**src/rtl/comparator.sv**
```systemverilog
// rtl/comparator.sv - registered signed/unsigned magnitude comparator with one-hot eq/lt/gt flags
module comparator #(
  parameter int WIDTH = 8
) (
  input  logic             clk,
  input  logic             rst_n,
  input  logic [WIDTH-1:0] A,
  input  logic [WIDTH-1:0] B,
  input  logic             sign,
  output logic             eq,
  output logic             lt,
  output logic             gt
);

  logic mag_lt;
  logic mag_gt;
  logic msb_diff;
  logic flip;
  logic nxt_eq;
  logic nxt_lt;
  logic nxt_gt;

  // One unsigned magnitude compare; in signed mode with differing sign bits
  // the operand with MSB set is the negative one, so lt/gt simply swap.
  // When the sign bits match, the unsigned order of the full words is already
  // the signed order, so no subtractor or overflow detection is needed.
  always_comb begin
    mag_lt   = 1'b0;
    mag_gt   = 1'b0;
    msb_diff = 1'b0;
    flip     = 1'b0;
    nxt_eq   = 1'b0;
    nxt_lt   = 1'b0;
    nxt_gt   = 1'b0;

    mag_lt   = (A < B);
    mag_gt   = (A > B);
    msb_diff = A[WIDTH-1] ^ B[WIDTH-1];
    flip     = sign & msb_diff;

    nxt_eq   = (A == B);
    nxt_lt   = flip ? mag_gt : mag_lt;
    nxt_gt   = flip ? mag_lt : mag_gt;
  end

  // Output flags are the only state; reset clears all three, which is the
  // only time no flag is asserted.
  always_ff @(posedge clk) begin
    if (!rst_n) begin
      eq <= 1'b0;
      lt <= 1'b0;
      gt <= 1'b0;
    end else begin
      eq <= nxt_eq;
      lt <= nxt_lt;
      gt <= nxt_gt;
    end
  end

endmodule

```
**config.mk**
```make
export PLATFORM = ihp-sg13g2
export DESIGN_NAME = comparator
export DESIGN_NICKNAME = d
export VERILOG_FILES = /design/src/rtl/comparator.sv
export SDC_FILE = /design/constraint.sdc
export NUM_CORES = 1
export LEC_CHECK = 0
export BUFFER_PORTS_ARGS = -buffer_cell sg13g2_buf_2
export CORE_AREA = 18 18 81 84
export CTS_CLUSTER_DIAMETER = 60
export DETAILED_ROUTE_END_ITERATION = 8
export DIE_AREA = 0 0 99 102
export GPL_ROUTABILITY_DRIVEN = 0
export REMOVE_ABC_BUFFERS = 1
export SYNTH_ARGS = -nofsm -noshare
export SYNTH_HDL_FRONTEND = slang
export SYNTH_SLANG_ARGS = --single-unit
export TNS_END_PERCENT = 30
```
**constraint.sdc**
```tcl
create_clock -name clk -period 2 [get_ports clk]
set_input_delay 0.4 -clock clk [delete_from_list [all_inputs] [get_ports clk]]
set_output_delay 0.4 -clock clk [all_outputs]
set_load 0.05 [all_outputs]
```
; Word level (Yosys, flattened, before mapping)
; Index checks and enable logic that the tools add are counted.
[word_totals]
regBits = 3
word_cells = 10
out_inout_bits = 3
input_bits = 19
[classes]
n_bitwise = 2
magnitude_cmp = 2
eq_ne = 1
muxes = 2
[ops]
columns = cell, n
row1 = $eq A8 B8 Y1, 1
row2 = $gt A8 B8 Y1, 1
row3 = $lt A8 B8 Y1, 1
row4 = $mux W1, 2
row5 = $and A1 B1 Y1, 1
row6 = $xor A1 B1 Y1, 1

; Longest topological paths before layout
; Gate-level depths: netlist of the first run.
[logic_depth]
word_depth = 3
ltp_mapped = 6
depth_no_buf = 6

; Worst setup path after synthesis of the first run
; No wires, ideal clock.
[synth_timing]
path_kind = input port to flip-flop
start = in B[7]
end = reg lt
arrival_ns = 1.109
required_ns = 1.882
setup_time_ns = 0.118
n_path_buf = 0
setup_slack_ns = 0.773
path_stages = 5
cell_sequence = xor2_1 > nor4_2 > and4_1 > a221oi_1 > mux2_1
[synth_via]
elab_chain_cells = 3
word_cells_on_any_way = 5
cone_classes = 2 x order compare / 1 x mux / 2 x bitwise
[synth_lines]
columns = element, line_no
row1 = from (decl), 8  ; input logic [WIDTH-1:0] B,
row2 = branches (longest 2 deep; another with $lt A8 B8 Y1), n/a
row3 = $mux W1 (*), 42  ; nxt_lt = flip ? mag_gt : mag_lt;
row4 = to (signal assigned), 55  ; lt <= nxt_lt;
row5 = to (decl), 11  ; output logic lt,
; Every way passes the cells marked *.
; A chain may end at the register's enable or synchronous reset.

; Worst setup path in the final report of the first run
[layout_timing]
start = in A[7]
end = reg lt
[layout_via]
elab_chain_cells = 3
word_cells_on_any_way = 5
cone_classes = 2 x order compare / 1 x mux / 2 x bitwise
[layout_lines]
columns = element, line_no
row1 = from (decl), 7  ; input logic [WIDTH-1:0] A,
row2 = branches (longest 2 deep; another with $lt A8 B8 Y1), n/a
row3 = $mux W1 (*), 42
; Marked as above.

==> results.py, run 1 <==
metrics = {
    "status": {
        "status": "finished, final reports clean",
    },
    "drt": {
        "routed-wl-metal3_um": 694,
        "vias": 339,
        "highest_layer": "Metal4",
        "drtPass1Iterations": 2,
        "routed-wl-metal4_um": 10,
        "drt-total-wl_mm": 1.41,
        "post_drt_wl_per_cell_um": 20.2,
        "wl_metal2_um": 707,
        "dr.first_iter.drc_count": 21,
        "drc": 0,
        "viasPerCell": 4.84,
        "ant_nets": 0,
    },
    "sta": {
        "drv_fanout": 0,
        "period_minus_slack_ns": 1.25,
        "tightest_slew_ns": 0.218,
        "setup_ws_ns": 0.748,
        "fin_crit_sh": 0.626,
        "finalHoldViolCount": 0,
        "setup_tns_ns": 0,
        "setup_viol": 0,
        "rsz0062_at_grt": "no",
        "drv_slew": 0,
        "max_slew_margin": 0.913,
        "clock.fmax_mhz": 798,
    },
    "synth": {
        "yosysWarnings": 1,
        "ys_ff_latch": 3,
        "synth.avg_cell_area_um2": 12.6,
        "netlist_area_um2": 543,
        "syn_inst": 43,
        "synthDistinctLibCells": 18,
        "ys_seq_area_frac": 0.271,
    },
    "power": {
        "power_w": 0.000190,
        "p_sw_frac": 0.244,
        "p_seq_frac": 0.461,
        "powerDensity_mw_per_mm2": 243,
        "max-vdd-ir-drop_mv": 1.05,
        "comb_power_share": 0.281,
        "p_clk_frac": 0.258,
        "p_int_w": 0.000143,
        "p_switching_w": 0.0000464,
        "leakage_nw": 202,
    },
    "setup_path": {
        "cp-start-kind": "input port",
        "critical_path_class": "input port to flop",
        "cpPeakStageDelay_ns": 0.22,
        "crit_path_top_delay_cell": "a221oi_1",
        "cp_top_family": "compound AO/OA/AOI/OAI gates",
        "worstPathArrival_ns": 1.27,
        "path_cells": "buf_2, xor2_1, nor4_2, and4_1, a221oi_1, mux2_1",
        "path_buf_inv": 1,
        "end_kind": "flop",
        "path_max_fanout": 3,
        "worstPathRequired_ns": 2.02,
    },
    "finish": {
        "final_cell_mix": "24 x buf_2, 6 x inv_1, 5 x nor2_1, 5 x nor2b_1, 4 x nand2_1",
        "areaGrowthSynthToFinish_pct": 43.8,
        "final_common_cell": "buf_2",
        "nets": 90,
        "instances_no_fill": 70,
        "drive_gt1_frac": 0.357,
        "diodes": 0,
    },
    "die": {
        "die_w_um": 99,
        "nWellTaps": 0,
        "die_area_mm2": 0.0101,
        "initial_utilization": 0.135,
        "chipHeight_um": 102,
        "coreArea_mm2": 0.00401,
        "io_pins": 22,
        "rows": 17,
    },
    "clock_tree": {
        "cts_sinks": 3,
        "cts_setup_buffers": 0,
        "cts_hold_buf": 0,
        "clk_pin_slew_ns": 0.03,
        "ctsResizeCount": 0,
        "cts_max_path_buffers": 2,
        "tritoncts": "done",
        "cts_made_buffers": 3,
        "cts-root-buf": "buf_2",
        "h-tree-depth": 1,
    },
    "flow_run": {
        "max_cap_violations": 0,
    },
    "global_route": {
        "grt_pass1_vias": 369,
        "grt_max_degree": 4,
        "grt_pass1_wl_mm": 2.17,
        "track_usage": 0.0209,
        "grt_overflow": 0,
        "antenna_found_initial": 0,
    },
    "place": {
        "dp.cells": 66,
        "hpwl_mm": 1.25,
        "numPortBuffers": 21,
        "place_ws_ns": 0.619,
    },
    "min_path": {
        "worst_hold_path_type": "input port to flop",
        "min_to": "eq",
        "worstHoldPathCells": 2,
        "min_from": "rst_n",
    },
}
## stage by stage
stage | hold slack (ns) | area, um^2 | util
global placement | 0.576 | 748 | 0.186
detailed placement | 0.576 | 748 | 0.186
global route | 0.440 | 780 | 0.195
finish | 0.436 | 780 | 0.195
floorplan | 0.490 | 557 | -
CTS | 0.432 | 780 | 0.195
## layout make-up
class / count / area (um^2)
inverter: 5 / 27.2
timing repair buffer: 21 / 191
clock inverter: 1 / 5.44
fill: 303 / 3230
clock buffer: 3 / 27.2
multi-input combinational: 34 / 361
tie: 3 / 21.8
sequential: 3 / 147
## sequential cells by signal (all words and copies together) (netlist names)
signal,flops
lt,1
gt,1
eq,1
## synth_stat cells
cell	count	area share
a21oi_1	2	0.033
mux2_1	2	0.067
inv_1	5	0.050
and2_1	2	0.033
nor2_1	5	0.067
nand2_1	4	0.054
nor3_1	1	0.017
tiehi	1	0.013
nor2b_1	5	0.084
and3_1	1	0.023
a221oi_1	2	0.054
xor2_1	3	0.080
dfrbpq_1	3	0.27
nand2b_1	1	0.017
o21ai_1	3	0.050
and4_1	1	0.027
a22oi_1	1	0.020
nor4_2	1	0.040
## kinds of logic after synthesis
| logic type | synth area share |
|---|---|
| other cells | 0.0134 |
| mux | 0.0669 |
| buf+inv | 0.0502 |
| compound gates | 0.157 |
| xor+xnor | 0.0803 |
| flops | 0.271 |
| simple gates | 0.361 |
## worst max-delay path by stage
stage | startpoint | end | slack, ns | depth (start not counted)
6_report | A[7] | lt | 0.75 | 6
5_1_grt | A[7] | gt | 0.67 | 6
2_1_floorplan | B[7] | lt | 0.77 | 5
3_3_place_gp | B[7] | lt | 0.67 | 6
3_5_place_dp | A[7] | lt | 0.62 | 6
4_1_cts | B[7] | lt | 0.76 | 6
## power groups by stage
stage / Sequential (W) / Clock (W) / Combinational [W]
after floorplan: 0.0000959 / 0 / 0.0000241
after global placement: 0.0000882 / 0 / 0.0000522
after detailed placement: 0.0000882 / 0 / 0.0000534
after CTS: 0.0000875 / 0.0000508 / 0.0000536
after global routing: 0.0000877 / 0.0000547 / 0.0000591
final: 0.0000875 / 0.0000490 / 0.0000534
## metal layers
layer / track usage / vias to the layer above
Metal4: 0 / 0
Metal5: 0 / -
Metal2: 0.0461 / 138
Metal1: - / 197
Metal3: 0.0379 / 4
Power figures use the tool's default switching activity.
==> run 2: changes to the inputs <==
==> constraint.sdc (replaced) <==
create_clock -name clk -period 1.3 [get_ports clk]
set_input_delay 0.26 -clock clk [delete_from_list [all_inputs] [get_ports clk]]
set_output_delay 0.26 -clock clk [all_outputs]
set_load 0.05 [all_outputs]
==> results.py, run 2 (synthesized netlist as in run 1, its figures left out) <==
metrics = {
    "min_path": {
        "worstHoldPathCells": 2,
        "worst_hold_path_type": "input port to flop",
    },
    "clock_tree": {
        "clk_pin_slew_ns": 0.03,
        "h-tree-depth": 1,
        "cts_max_path_buffers": 2,
        "cts_setup_buffers": 0,
        "ctsResizeCount": 0,
        "tritoncts": "done",
        "cts_sinks": 3,
        "cts_made_buffers": 3,
        "cts-root-buf": "buf_2",
        "cts_hold_buf": 0,
    },
    "sta": {
        "clock.fmax_mhz": 938,
        "drv_fanout": 0,
        "drv_slew": 0,
        "fin_crit_sh": 0.820,
        "period_minus_slack_ns": 1.07,
        "finalHoldViolCount": 0,
        "tightest_slew_ns": 0.217,
        "rsz0062_at_grt": "no",
        "setup_tns_ns": 0,
        "max_slew_margin": 0.913,
        "setup_viol": 0,
    },
    "die": {
        "die_area_mm2": 0.0101,
        "initial_utilization": 0.135,
        "nWellTaps": 0,
        "chipHeight_um": 102,
        "io_pins": 22,
        "rows": 17,
        "die_w_um": 99,
        "coreArea_mm2": 0.00401,
    },
    "finish": {
        "register_area_um2": 147,
        "areaGrowthSynthToFinish_pct": 46.5,
        "final_cell_mix": "24 x buf_2, 6 x inv_1, 5 x nor2_1, 5 x nor2b_1, 4 x nand2_1",
        "fill_cells": 305,
        "reg_top3": "eq (1), gt (1), lt (1)",
        "final_util": 0.198,
        "diodes": 0,
        "multi_input_area_um2": 361,
        "nets": 92,
        "final_common_cell": "buf_2",
        "drive_gt1_frac": 0.347,
    },
    "power": {
        "p_switching_w": 0.0000734,
        "p_int_w": 0.000222,
        "leakage_nw": 201,
        "comb_power_share": 0.284,
        "max-vdd-ir-drop_mv": 1.34,
        "powerDensity_mw_per_mm2": 372,
        "p_sw_frac": 0.249,
        "p_clk_frac": 0.260,
        "power_w": 0.000295,
        "p_seq_frac": 0.456,
    },
    "setup_path": {
        "worstPathArrival_ns": 1.09,
        "end_kind": "flop",
        "worstPathRequired_ns": 1.32,
        "critical_path_class": "input port to flop",
        "path_max_fanout": 2,
        "cp-start-kind": "input port",
        "cpPeakStageDelay_ns": 0.18,
        "path_cells": "buf_2, xor2_1, nor4_2, and4_1, buf_1, a221oi_1, mux2_1",
        "crit_path_top_delay_cell": "nor4_2",
    },
    "drt": {
        "vias": 358,
        "post_drt_wl_per_cell_um": 19.5,
        "viasPerCell": 4.97,
        "drt-total-wl_mm": 1.41,
        "ant_nets": 0,
        "drtPass1Iterations": 3,
        "drc": 0,
        "dr.first_iter.drc_count": 29,
    },
    "global_route": {
        "track_usage": 0.0209,
        "grt_pass1_vias": 380,
        "grt_pass1_wl_mm": 2.21,
        "grt_max_degree": 4,
        "grt_overflow": 0,
        "antenna_found_initial": 0,
    },
    "flow_run": {
        "max_cap_violations": 0,
    },
    "place": {
        "hpwl_mm": 1.26,
        "numPortBuffers": 21,
    },
    "status": {
        "status": "finished, final reports clean",
    },
}
[run 2: area by class of cell]
class	instances	share of cell area
clock buffer	3	0.0342
clock inverter	1	0.00685
inverter	5	0.0342
multi-input combinational	34	0.454
sequential	3	0.185
tie	3	0.0274
timing repair buffer	23	0.258
[run 2: through the flow]
step	area, um^2	setup WS (ns)	instances	hold slack (ns)
after detailed placement	762	0.0831	68	0.435
after global placement	762	0.0857	68	0.433
after global routing	795	0.159	72	0.284
after floorplan	557	0.213	45	0.350
after CTS	795	0.229	72	0.291
final	795	0.234	72	0.291
[run 2: power by group through the flow]
stage / combinational (W) / clock [W] / sequential, W
2_1_floorplan: 0.0000370 / 0 / 0.000148
3_3_place_gp: 0.0000819 / 0 / 0.000136
3_5_place_dp: 0.0000845 / 0 / 0.000136
4_1_cts: 0.0000848 / 0.0000792 / 0.000135
5_1_grt: 0.0000919 / 0.0000899 / 0.000135
6_report: 0.0000839 / 0.0000769 / 0.000135
[run 2: per-layer routing]
metal,GRT usage,wire [um]
Metal5,0,0
Metal4,0,15
Metal3,0.0342,643
Metal2,0.0508,749
[run 2: critical path, delay by kind of cell]
family                    cells  cell delay (ns)
AOI/OAI and AO/OA             1             0.08
xor gates and xnor gates      1             0.12
buffers and inverters         2             0.15
muxes                         1             0.13
and+or+nand+nor               2             0.36
[run 2: worst paths after layout]
check                  from  to
worst max-delay path   B[7]  gt
worst min-delay path  rst_n  eq
==> run 3: changes to the inputs <==
==> constraint.sdc (replaced) <==
create_clock -name clk -period 0.91 [get_ports clk]
set_input_delay 0.182 -clock clk [delete_from_list [all_inputs] [get_ports clk]]
set_output_delay 0.182 -clock clk [all_outputs]
set_load 0.05 [all_outputs]
==> results.py, run 3 (synthesized netlist as in run 1, its figures left out) <==
metrics = {
    "drt": {
        "routed-wl-metal4_um": 21,
        "drc": 0,
        "viasPerCell": 4.56,
        "post_drt_wl_per_cell_um": 18.7,
        "vias": 401,
        "dr.first_iter.drc_count": 26,
        "wl_metal2_um": 904,
        "highest_layer": "Metal4",
        "drtPass1Iterations": 4,
        "ant_nets": 0,
        "drt-total-wl_mm": 1.65,
        "routed-wl-metal3_um": 723,
    },
    "setup_path": {
        "cp-endpoint": "gt",
        "path_depth": 7,
        "path_max_fanout": 2,
        "path_cells": "buf_2, xor2_1, nor4_2, and4_1, a221oi_1, buf_2, mux2_1",
        "cpPeakStageDelay_ns": 0.20,
        "crit_top_cell": "buf_2",
        "end_kind": "flop",
        "crit_start": "B[7]",
        "worstPathRequired_ns": 0.93,
        "path_buf_inv": 2,
        "critical_path_class": "input port to flop",
        "cp-start-kind": "input port",
        "cp_top_family": "simple AND/OR/NAND/NOR gates",
        "worstPathArrival_ns": 1.00,
        "crit_path_top_delay_cell": "and4_1",
    },
    "sta": {
        "rsz0062_at_grt": "yes",
        "setup_ws_ns": -0.0695,
        "setup_tns_ns": -0.138,
        "clock.fmax_mhz": 1020,
        "drv_slew": 0,
        "drv_fanout": 0,
        "finalHoldViolCount": 0,
        "period_minus_slack_ns": 0.980,
        "tightest_slew_ns": 0.145,
        "max_slew_margin": 0.942,
        "setup_viol": 2,
        "fin_crit_sh": 1.08,
    },
    "die": {
        "rows": 17,
        "io_pins": 22,
        "die_w_um": 99,
        "nWellTaps": 0,
        "coreArea_mm2": 0.00401,
        "initial_utilization": 0.135,
        "chipHeight_um": 102,
        "die_area_mm2": 0.0101,
    },
    "global_route": {
        "grt_pass1_vias": 404,
        "grt_max_degree": 4,
        "grt_pass1_wl_mm": 2.48,
        "grt_overflow": 0,
        "antenna_found_initial": 0,
        "track_usage": 0.0239,
    },
    "clock_tree": {
        "cts_hold_buf": 0,
        "cts_made_buffers": 3,
        "tritoncts": "done",
        "h-tree-depth": 1,
        "cts-root-buf": "buf_2",
        "cts_sinks": 3,
        "cts_max_path_buffers": 2,
        "clk_pin_slew_ns": 0.03,
    },
    "finish": {
        "final_common_cell": "buf_2",
        "areaGrowthSynthToFinish_pct": 79.6,
        "diodes": 0,
        "final_util": 0.243,
        "drive_gt1_frac": 0.330,
        "final_cell_mix": "23 x buf_2, 17 x buf_1, 6 x inv_1, 5 x nor2_1, 4 x nand2_1",
        "instances_no_fill": 88,
        "reg_top3": "eq (1), gt (1), lt (1)",
        "nets": 108,
    },
    "power": {
        "max-vdd-ir-drop_mv": 1.61,
        "powerDensity_mw_per_mm2": 468,
        "leakage_nw": 193,
        "power_w": 0.000456,
    },
    "min_path": {
        "worst_hold_path_type": "input port to flop",
    },
    "place": {
        "numPortBuffers": 21,
        "dp.cells": 80,
        "hpwl_mm": 1.34,
    },
    "status": {
        "status": "finished with violations",
        "violations": "negative setup slack",
    },
    "flow_run": {
        "max_cap_violations": 0,
    },
}
run 3: how the worst min path moves through the flow:
stage	startpoint	endpoint	cells past startpoint
global placement	rst_n	eq	2
CTS	rst_n	eq	2
detailed placement	rst_n	eq	2
global route	rst_n	eq	2
floorplan	rst_n	eq	1
finish	rst_n	eq	2
run 3: metal layers:
| metal | vias to the layer above | track usage |
|---|---|---|
| Metal5 | - | 0 |
| Metal4 | 0 | 0 |
| Metal3 | 4 | 0.0394 |
| Metal2 | 163 | 0.0578 |
| Metal1 | 234 | - |
run 3: final cells by class:
class	instances	area (um^2)
sequential	3	147
fill	294	3040
timing repair buffer	39	374
multi-input combinational	34	372
tie	3	21.8
clock buffer	3	27.2
inverter	5	27.2
clock inverter	1	5.44
run 3: what timing repair did:
action	4_1_cts	5_1_grt
resized for setup	4	2
setup buffers	1	3
setup endpoints to repair	2	3
pin swaps	5	4
run 3: per-stage QoR:
step	setup slack (ns)	cell area [um^2]	hold WS (ns)
6_report	-0.0695	974	0.219
5_1_grt	-0.123	974	0.214
4_1_cts	-0.0613	933	0.214
3_5_place_dp	-0.217	849	0.361
3_3_place_gp	-0.183	849	0.358
2_1_floorplan	-0.0986	557	0.272
run 3: power by group:
part	switching, W	internal [W]
Combinational	0.0000688	0.0000839
Sequential	0.00000169	0.000191
Clock	0.0000428	0.0000675
Total	0.000113	0.000342
